--- config.mk ---
export PLATFORM = ihp-sg13g2
export DESIGN_NAME = count_tracker
export DESIGN_NICKNAME = d
export VERILOG_FILES = /design/src/rtl/count_pkg.sv /design/src/rtl/count_step_classify.sv /design/src/rtl/count_tracker.sv
export SDC_FILE = /design/constraint.sdc
export NUM_CORES = 1
export LEC_CHECK = 0
export ABC_AREA = 1
export ABC_CLOCK_PERIOD_IN_PS = 1550
export CAP_MARGIN = 40
export CELL_PAD_IN_SITES_DETAIL_PLACEMENT = 0
export CELL_PAD_IN_SITES_GLOBAL_PLACEMENT = 1
export CORE_ASPECT_RATIO = 0.7
export CORE_MARGIN = 17
export CORE_UTILIZATION = 35
export DETAILED_ROUTE_END_ITERATION = 10
export DONT_BUFFER_PORTS = 1
export GPL_TIMING_DRIVEN = 0
export PLACE_DENSITY = 0.75
export SYNTH_ARGS = -nofsm -noshare
export SYNTH_HDL_FRONTEND = slang
export SYNTH_SLANG_ARGS = --single-unit
--- constraint.sdc ---
create_clock -name clk -period 1.55 [get_ports clk]
set_input_delay 0.31 -clock clk [delete_from_list [all_inputs] [get_ports clk]]
set_output_delay 0.31 -clock clk [all_outputs]
set_load 0.01 [all_outputs]
--- src/rtl/count_pkg.sv ---
// Shared types for count_tracker: FSM state encoding, step classes and event codes.
package count_pkg;

  typedef enum logic [1:0] {
    SYNC = 2'b00,
    UP   = 2'b01,
    DOWN = 2'b10,
    HOLD = 2'b11
  } state_t;

  typedef enum logic [1:0] {
    STEP_HOLD = 2'b00,
    STEP_UP   = 2'b01,
    STEP_DOWN = 2'b10,
    STEP_JUMP = 2'b11
  } step_t;

  localparam logic [1:0] EVT_WRAP_UP    = 2'b00;
  localparam logic [1:0] EVT_WRAP_DOWN  = 2'b01;
  localparam logic [1:0] EVT_DIR_CHANGE = 2'b10;
  localparam logic [1:0] EVT_JUMP       = 2'b11;

endpackage

--- src/rtl/count_step_classify.sv ---
// Combinational classifier: compares the previous and current counter samples
// and reports the step class plus wrap-around flags.
module count_step_classify
  import count_pkg::*;
#(
  parameter int WIDTH = 5
) (
  input  logic [WIDTH-1:0] prev,
  input  logic [WIDTH-1:0] count,
  output logic [1:0]       step,
  output logic             wrap_up,
  output logic             wrap_down
);

  localparam logic [WIDTH-1:0] ONE = WIDTH'(1);
  localparam logic [WIDTH-1:0] TOP = '1;

  logic [WIDTH-1:0] delta;

  // Modular difference: +1 and -1 (all ones) are single steps in either direction.
  assign delta = count - prev;

  always_comb begin
    step = STEP_JUMP;
    if (delta == '0) begin
      step = STEP_HOLD;
    end else if (delta == ONE) begin
      step = STEP_UP;
    end else if (delta == TOP) begin
      step = STEP_DOWN;
    end
  end

  assign wrap_up   = (prev == TOP) && (count == '0);
  assign wrap_down = (prev == '0)  && (count == TOP);

endmodule

--- src/rtl/count_tracker.sv ---
// Tracks an up/down counter, classifies each step and emits wrap, direction
// change and (with COUNT_TRACKER_JUMP_CHECK_EN defined) jump events.
module count_tracker
  import count_pkg::*;
#(
  parameter int WIDTH  = 5,
  parameter int WRAP_W = 8
) (
  input  logic              clk,
  input  logic              reset,
  input  logic [WIDTH-1:0]  count,
  output logic              evt_valid,
  input  logic              evt_ready,
  output logic [1:0]        evt_code,
  output logic [WRAP_W-1:0] evt_wraps,
  output logic [1:0]        dir,
  output logic              overflow
);

  state_t              state;
  state_t              state_next;
  logic [WIDTH-1:0]    prev;
  logic                prev_valid;
  logic                last_dir_valid;
  logic                last_dir_down;
  logic [WRAP_W-1:0]   wraps;
  logic [WRAP_W-1:0]   wraps_next;
  logic [1:0]          step_raw;
  logic [1:0]          step_eff;
  logic                wrap_up;
  logic                wrap_down;
  logic                classify;
  logic                is_up;
  logic                is_down;
  logic                is_jump;
  logic                dir_change;
  logic                new_evt;
  logic [1:0]          new_code;
  logic                load;

  count_step_classify #(.WIDTH(WIDTH)) u_classify (
    .prev      (prev),
    .count     (count),
    .step      (step_raw),
    .wrap_up   (wrap_up),
    .wrap_down (wrap_down)
  );

`ifdef COUNT_TRACKER_JUMP_CHECK_EN
  assign step_eff = step_raw;
`else
  assign step_eff = (step_raw == STEP_JUMP) ? STEP_HOLD : step_raw;
`endif

  // prev is meaningless until one real sample has been captured after reset.
  assign classify   = prev_valid;
  assign is_up      = (step_eff == STEP_UP);
  assign is_down    = (step_eff == STEP_DOWN);
  assign is_jump    = (step_eff == STEP_JUMP);
  assign dir_change = last_dir_valid && ((is_up && last_dir_down) || (is_down && !last_dir_down));
  assign wraps_next = wraps + WRAP_W'(classify && (wrap_up || wrap_down));

  always_ff @(posedge clk) begin
    if (reset) begin
      state <= SYNC;
    end else begin
      state <= state_next;
    end
  end

  always_comb begin
    state_next = state;
    if (classify) begin
      case (step_eff)
        STEP_UP:   state_next = UP;
        STEP_DOWN: state_next = DOWN;
        STEP_HOLD: state_next = HOLD;
        default:   state_next = state;
      endcase
    end
  end

  // Event selection; SYNC only establishes a direction and never emits.
  always_comb begin
    new_evt  = 1'b0;
    new_code = EVT_WRAP_UP;
    if (classify && (state != SYNC)) begin
      if (is_jump) begin
        new_evt  = 1'b1;
        new_code = EVT_JUMP;
      end else if (dir_change) begin
        new_evt  = 1'b1;
        new_code = EVT_DIR_CHANGE;
      end else if (wrap_up) begin
        new_evt  = 1'b1;
        new_code = EVT_WRAP_UP;
      end else if (wrap_down) begin
        new_evt  = 1'b1;
        new_code = EVT_WRAP_DOWN;
      end
    end
  end

  assign dir = state;

  // Handshake: an event is transferred on a cycle with evt_valid=1 and
  // evt_ready=1; while valid and not ready the payload holds, and a new event
  // arriving then is dropped (sticky overflow). A new event may load in the
  // same cycle the pending one is accepted.
  assign load = new_evt && (!evt_valid || evt_ready);

  always_ff @(posedge clk) begin
    if (reset) begin
      prev           <= '0;
      prev_valid     <= 1'b0;
      last_dir_valid <= 1'b0;
      last_dir_down  <= 1'b0;
      wraps          <= '0;
      evt_valid      <= 1'b0;
      evt_code       <= EVT_WRAP_UP;
      evt_wraps      <= '0;
      overflow       <= 1'b0;
    end else begin
      prev       <= count;
      prev_valid <= 1'b1;
      wraps      <= wraps_next;
      if (classify && (is_up || is_down)) begin
        last_dir_valid <= 1'b1;
        last_dir_down  <= is_down;
      end
      if (load) begin
        evt_valid <= 1'b1;
        evt_code  <= new_code;
        evt_wraps <= wraps_next;
      end else if (evt_valid && evt_ready) begin
        evt_valid <= 1'b0;
      end
      if (new_evt && evt_valid && !evt_ready) begin
        overflow <= 1'b1;
      end
    end
  end

endmodule

==> results of run 1 <==
==> cells in the mapped netlist, drive strengths merged <==
master,count
nand2,45
nor2,37
tiehi,1
nand2b,6
xnor2,4
nand4,1
inv,24
o21ai,5
nand3,17
buf,3
nor3,3
a21oi,7
dfrbpq,30
xor2,4
nor2b,8
==> logic make-up after synthesis <==
family          synth area share
simple gates               0.345
other cells              0.00252
flops                      0.510
xor+xnor                  0.0403
compound gates            0.0416
buf+inv                   0.0605
==> worst paths after layout <==
| path | startpoint | end | slack [ps] | cells past startpoint |
|---|---|---|---|---|
| worst max-delay path | prev[1] | evt_wraps[6] | 10 | 17 |
| worst min-delay path | count[0] | prev[0] | 170 | 2 |
| worst max register to register | prev[1] | evt_wraps[6] | 10 | 17 |
| worst min register to register | overflow | overflow | 330 | 2 |
==> layout make-up <==
cell class	count	area, um2
inverters	24	140
multi-input cells	137	1300
flip-flops and latches	30	1470
fillers	504	4210
plain buffers	3	38.1
tie cells	30	218
clock buffers	9	131
repair buffers	24	240
clock inverters	2	10.9
==> layer usage <==
layer | vias to the layer above | part of all wire | track usage
Metal5 | - | 0 | 0
Metal4 | 0 | 0.013 | 0
Metal3 | 17 | 0.47 | 0.0803
Metal2 | 556 | 0.51 | 0.0996
Metal1 | 719 | - | -
==> metrics by stage <==
step           setup TNS, ps  worst slack, ps  utilization  cell area (um2)
2_1_floorplan              0             67.7            -             3090
6_report                   0             11.4        0.457             3550
3_3_place_gp           -1600             -161        0.398             3090
5_1_grt                -1350             -149        0.457             3550
4_1_cts                    0             8.68        0.430             3340
3_5_place_dp           -2530             -274        0.404             3130
==> repair_timing <==
action                                  CTS  global route
setup buffers                             4            14
pin swaps                                 2            18
resized for setup                         7            22
endpoints found under the setup margin   11            14
==> power groups by stage <==
stage	sequential, mW	combinational (mW)	clock (mW)
final	1.07	0.0998	0.405
after global routing	1.07	0.114	0.453
after CTS	1.07	0.0893	0.416
after detailed placement	1.08	0.0875	0
after global placement	1.08	0.0839	0
after floorplan	1.08	0.0711	0
==> critical path, cell delays in order, from the launching register on <==
cell	delay [ps]
dfrbpq_2	200
inv_2	30
nand2_2	40
inv_2	30
a21oi_2	70
nand2_2	60
nand3_1	100
nand2_2	70
buf_1	80
nor2_1	70
nand2_2	70
nand2_2	30
nand3_1	140
buf_1	110
a21oi_2	100
buf_8	110
nand2_2	40
nor2b_2	80
==> registers in the layout (all words and copies together) (netlist names) <==
signal,count
overflow,1
evt_valid,1
dir,2
wraps,8
evt_wraps,8
classify,1
last_dir_valid,1
last_dir_down,1
prev,5
evt_code,2
==> metrics, run 1 <==
status completed; Layout area overhead 23.2%; Yosys top cell area share 0.510; Clk pwr share 0.257; Die ar. roughly 0.016 mm2; synth warn 1; Seq/Total Area, Yosys 0.510; switching power total ~0.26 mW; first-pass GRT wire length roughly 7400 um; final net count ~270; Setup CP Type reg2reg; fin crit period between 1500 and 2000 ps; overall routed net length about 4900 um; Routed wire per std cell between 15 and 20 um; Metal3 WL between 2000 and 2500 um; IO Count 22; Synth area leaders dfrbpq_1 51%, nor2_1 8.8%, nand2_1 7.8%, nand3_1 5.4%, nand2_2 5.3%; area leader, netlist dfrbpq_1; Mapped Area about 0.0029 mm2; final period utilization 0.993; GRT Residual Overflow 0; final setup violation count 0; WHS 174 ps; Pleak between 200 and 300 nW; Mapped Cells 195; hold buffers post-CTS 0; Die Ht between 100 and 150 um; internal power about 1.3 mW; Num CTS Buffers 9; TritonCTS clock tree built; Final Skew 6.47 ps; Slew HR 0.917; Flop pwr share 0.679; Tot Pwr 1.57 mW; # diodes 0; worst-margin pin slew about 210 ps; Initial Util 0.371; clk sink count 30; overall die width roughly 140 um; most frequent cells in the layout 30 x tiehi, 29 x dfrbpq_1, 27 x nor2_1; Crit. End Element flip-flop; largest net degree at the start of global routing 9; final instance count without filler cells 259; Synth Register Bits 30; unrepaired setup endpoints after global routing true; Metal2 wire length about 2500 um; Max Freq 650 MHz; Sw Ratio 0.165; Antenna Nets Post-Route 0; Comb pwr share 0.063; fraction of layout cells with a size suffix above 1 0.232; Metal4 wire length a little over 60 um; core area 0.00776 mm2; Fin. Hold Viols 0; dpl hpwl 3550 um; drt first-iter violations 45; largest fanout on the critical path 8; Hold Path Class in2reg; max-cap violation count 0; DRC violations left 0; CP arrival 1650 ps; vias per cell about 5.0; pwr dens 443 mW/mm2; Post-Place Cells 230; number of port buffers 0; Reg clk slew, reported paths approximately 40 ps; Initial DRT Pass Iterations 4; vias in the first global route around 1.3k; GP Congestion between 0.4 and 0.5; Peak VDD IR 8.10 mV; initial antenna violation count 0; max-fanout violation count 0; Critical Path Start Type flip-flop; GRT Total Usage 0.0446; Clock Tree Root buf_4; most common cell after layout, fill and taps aside tiehi; tap cells 0; CTS Buffer Depth 2; Synth Area per Inst 14.8 um2; worst skew pair latency about 220 ps; Required @ worst endpoint around 1700 ps; Max Slew Vio Count 0; routed vias 1,292; count of different cell masters after synthesis 23; CTS H-tree lvls 3; Std-Cell Rows 19
(Power assumes the default switching activity.)
==> run 2, diff against run 1 <==
- PLACE_DENSITY: 0.75 -> 0.74
- SYNTH_HIERARCHICAL: unset -> 1
==> metrics, run 2 <==
Top Registers evt_wraps (8), wraps (8), prev (5); GRT Residual Overflow 0 (unchanged); # diodes 0 (unchanged); Critical Path Start Type flip-flop; Required @ worst endpoint 1630 ps (-30 ps); Synth Area per Inst 16.2 um2 (+9.9%); GRT Total Usage 0.0487 (+0.00417); clk sink count 30 (unchanged); leading register cell type out of synthesis dfrbpq_1; most frequent cells in the layout 30 x tiehi, 29 x dfrbpq_1, 24 x buf_1; core area 0.00762 mm2 (-1.8%); tap cells 0 (unchanged); Final Skew 6.47 ps (+0.00899 ps); number of port buffers 0 (unchanged); Routed wire per std cell 20.3 um (+8.1%); Num CTS Buffers 9 (unchanged); # fillers 470 (-6.7%); Seq/Total Area, Yosys 0.526 (+0.0159); fin util 0.461 (+0.00375); worst skew pair latency 220 ps (about the same); Mapped Area 0.00279 mm2 (-3.0%); hold buffers post-CTS 0 (unchanged); Die Ht 109 um (-1.1%); Slew HR 0.906 (-0.0117); Yosys top cell area share 0.526 (+0.0159); Tot Pwr 1.58 mW (+0.79%); count of different cell masters after synthesis 24 (+4.3%); Max Slew Vio Count 0 (unchanged); Post-synth top cells 30 x dfrbpq_1, 18 x nor2_1, 17 x inv_1; area leader, netlist dfrbpq_1; Setup CP Type reg2reg; Final WS setup -302 ps (-313 ps); Synth area leaders dfrbpq_1 53%, a21oi_1 5.2%, nor2_1 4.7%, nor2b_1 4.2%, o21ai_1 4.2%; violated checks setup timing; Pleak 271 nW (-1.0%); fin crit period 1850 ps (+313 ps); final period utilization 1.19 (+0.202); GP Congestion 0.481 (+5.8%); dpl hpwl 3480 um (-2.0%); Antenna Nets Post-Route 0 (unchanged); Peak VDD IR 3.08 mV (-62%); CP arrival 1930 ps (+280 ps); overall die width 141 um (-1.2%); pwr dens 451 mW/mm2 (+1.8%); initial antenna violation count 0 (unchanged); Clock Tree Root buf_4; largest net degree at the start of global routing 9 (unchanged); cell with the most instances after synthesis dfrbpq_1; TritonCTS clock tree built; Initial DRT Pass Iterations 4 (unchanged); Std-Cell Rows 19 (unchanged); overall routed net length 4840 um (-0.25%); DRC violations left 0 (unchanged); CTS Buffer Depth 2 (unchanged); Mapped Cells 172 (-12%); vias in the first global route 1,278 (+0.39%); Post-Place Cells 205 (-11%); fraction of layout cells with a size suffix above 1 0.247 (+0.0152); routed vias 1,192 (-7.7%); Synth Register Bits 30 (unchanged); max-cap violation count 0 (unchanged); Crit. End Element flip-flop; WHS 178 ps (+3.77 ps); Layout area overhead 25.8%; max-fanout violation count 0 (unchanged); final setup violation count 12 (+12); first-pass GRT wire length 8050 um (+8.5%); most common cell after layout, fill and taps aside tiehi; Initial Util 0.367 (-0.00471); CTS H-tree lvls 3 (unchanged); worst-margin pin slew 237 ps (+29.4 ps); final net count 247 (-7.5%); Max Freq 540 MHz (-17%); synth warn 4 (+3); Hold Path Class in2reg; Die ar. 0.0153 mm2 (-2.2%); unrepaired setup endpoints after global routing true; status finished with violations; drt first-iter violations 38 (-16%); Reg clk slew, reported paths 40 ps (about the same); Fin. Hold Viols 0 (unchanged); largest fanout on the critical path 7 (-1); final instance count without filler cells 239 (-7.7%); IO Count 22 (unchanged); vias per cell 4.99 (about the same)
run 2: changes by cell type after synthesis, sizes merged, moves of 3 or more:
cell	before	now
a21oi	7	17
o21ai	5	13
nor3	3	7
inv	24	21
nor2b	8	19
nand3	17	5
nand2	45	13
nor2	37	25
run 2: path summary, 6_finish.rpt:
check           startpoint             to  slack, ps  cells past startpoint
max                prev[2]   evt_wraps[4]       -300                     18
min               count[2]        prev[2]        180                      1
min reg2reg  last_dir_down  last_dir_down        330                      2
max reg2reg        prev[2]   evt_wraps[4]       -300                     18
run 2: worst max-delay path: stages (launching register included):
cell	delay, ps
dfrbpq_2	190
nor2b_2	120
nor2_2	50
nor2b_2	90
nor2b_2	70
xor2_1	170
nand2_2	80
nor3_2	100
nor2b_1	50
nand2b_1	100
nand2b_1	50
nand3_1	120
a21oi_2	110
nand2_2	90
inv_4	50
buf_8	80
buf_16	70
o21ai_1	50
a21oi_1	100
run 2: power by group:
part / switching [mW] / internal, mW
clock: 0.190 / 0.216
sequential: 0.00953 / 1.06
combinational: 0.0605 / 0.0446
total: 0.260 / 1.32
run 2: routing by layer:
| layer | up-vias | GRT usage | wire [um] |
|---|---|---|---|
| Metal1 | 678 | - | - |
| Metal5 | - | 0 | 0 |
| Metal4 | 0 | 0.00119 | 4 |
| Metal2 | 512 | 0.114 | 2560 |
| Metal3 | 2 | 0.0825 | 2270 |
run 2: per-stage QoR:
step	cell area (um2)	setup WS, ps	TNS [ps]
floorplan	3020	-188	-1230
global placement	3020	-410	-4000
detailed placement	3050	-604	-5170
CTS	3500	-257	-3170
global route	3510	-446	-5150
finish	3510	-302	-2780
run 2: kinds of logic after synthesis:
| logic type | after synthesis | synth area share |
|---|---|---|
| AOI/OAI and AO/OA | 30 | 0.0994 |
| other | 1 | 0.00260 |
| DFF | 30 | 0.526 |
| xor gates and xnor gates | 10 | 0.0520 |
| and+or+nand+nor | 76 | 0.256 |
| buffers and inverters | 25 | 0.0637 |
run 2: area by class of cell:
cell class / instances / area, um2 / area share
sequential: 30 / 1470 / 0.419
multi-input combinational: 116 / 1210 / 0.343
timing repair buffer: 27 / 283 / 0.0806
tie: 30 / 218 / 0.0620
inverter: 21 / 147 / 0.0418
clock buffer: 9 / 131 / 0.0372
buffer: 4 / 45.4 / 0.0129
clock inverter: 2 / 10.9 / 0.00310
run 2: what timing repair did:
item / in CTS / in global routing
endpoints found under the setup margin: 14 / 21
pin swaps: 11 / 14
resized for setup: 13 / 11
setup buffers: 41 / 20
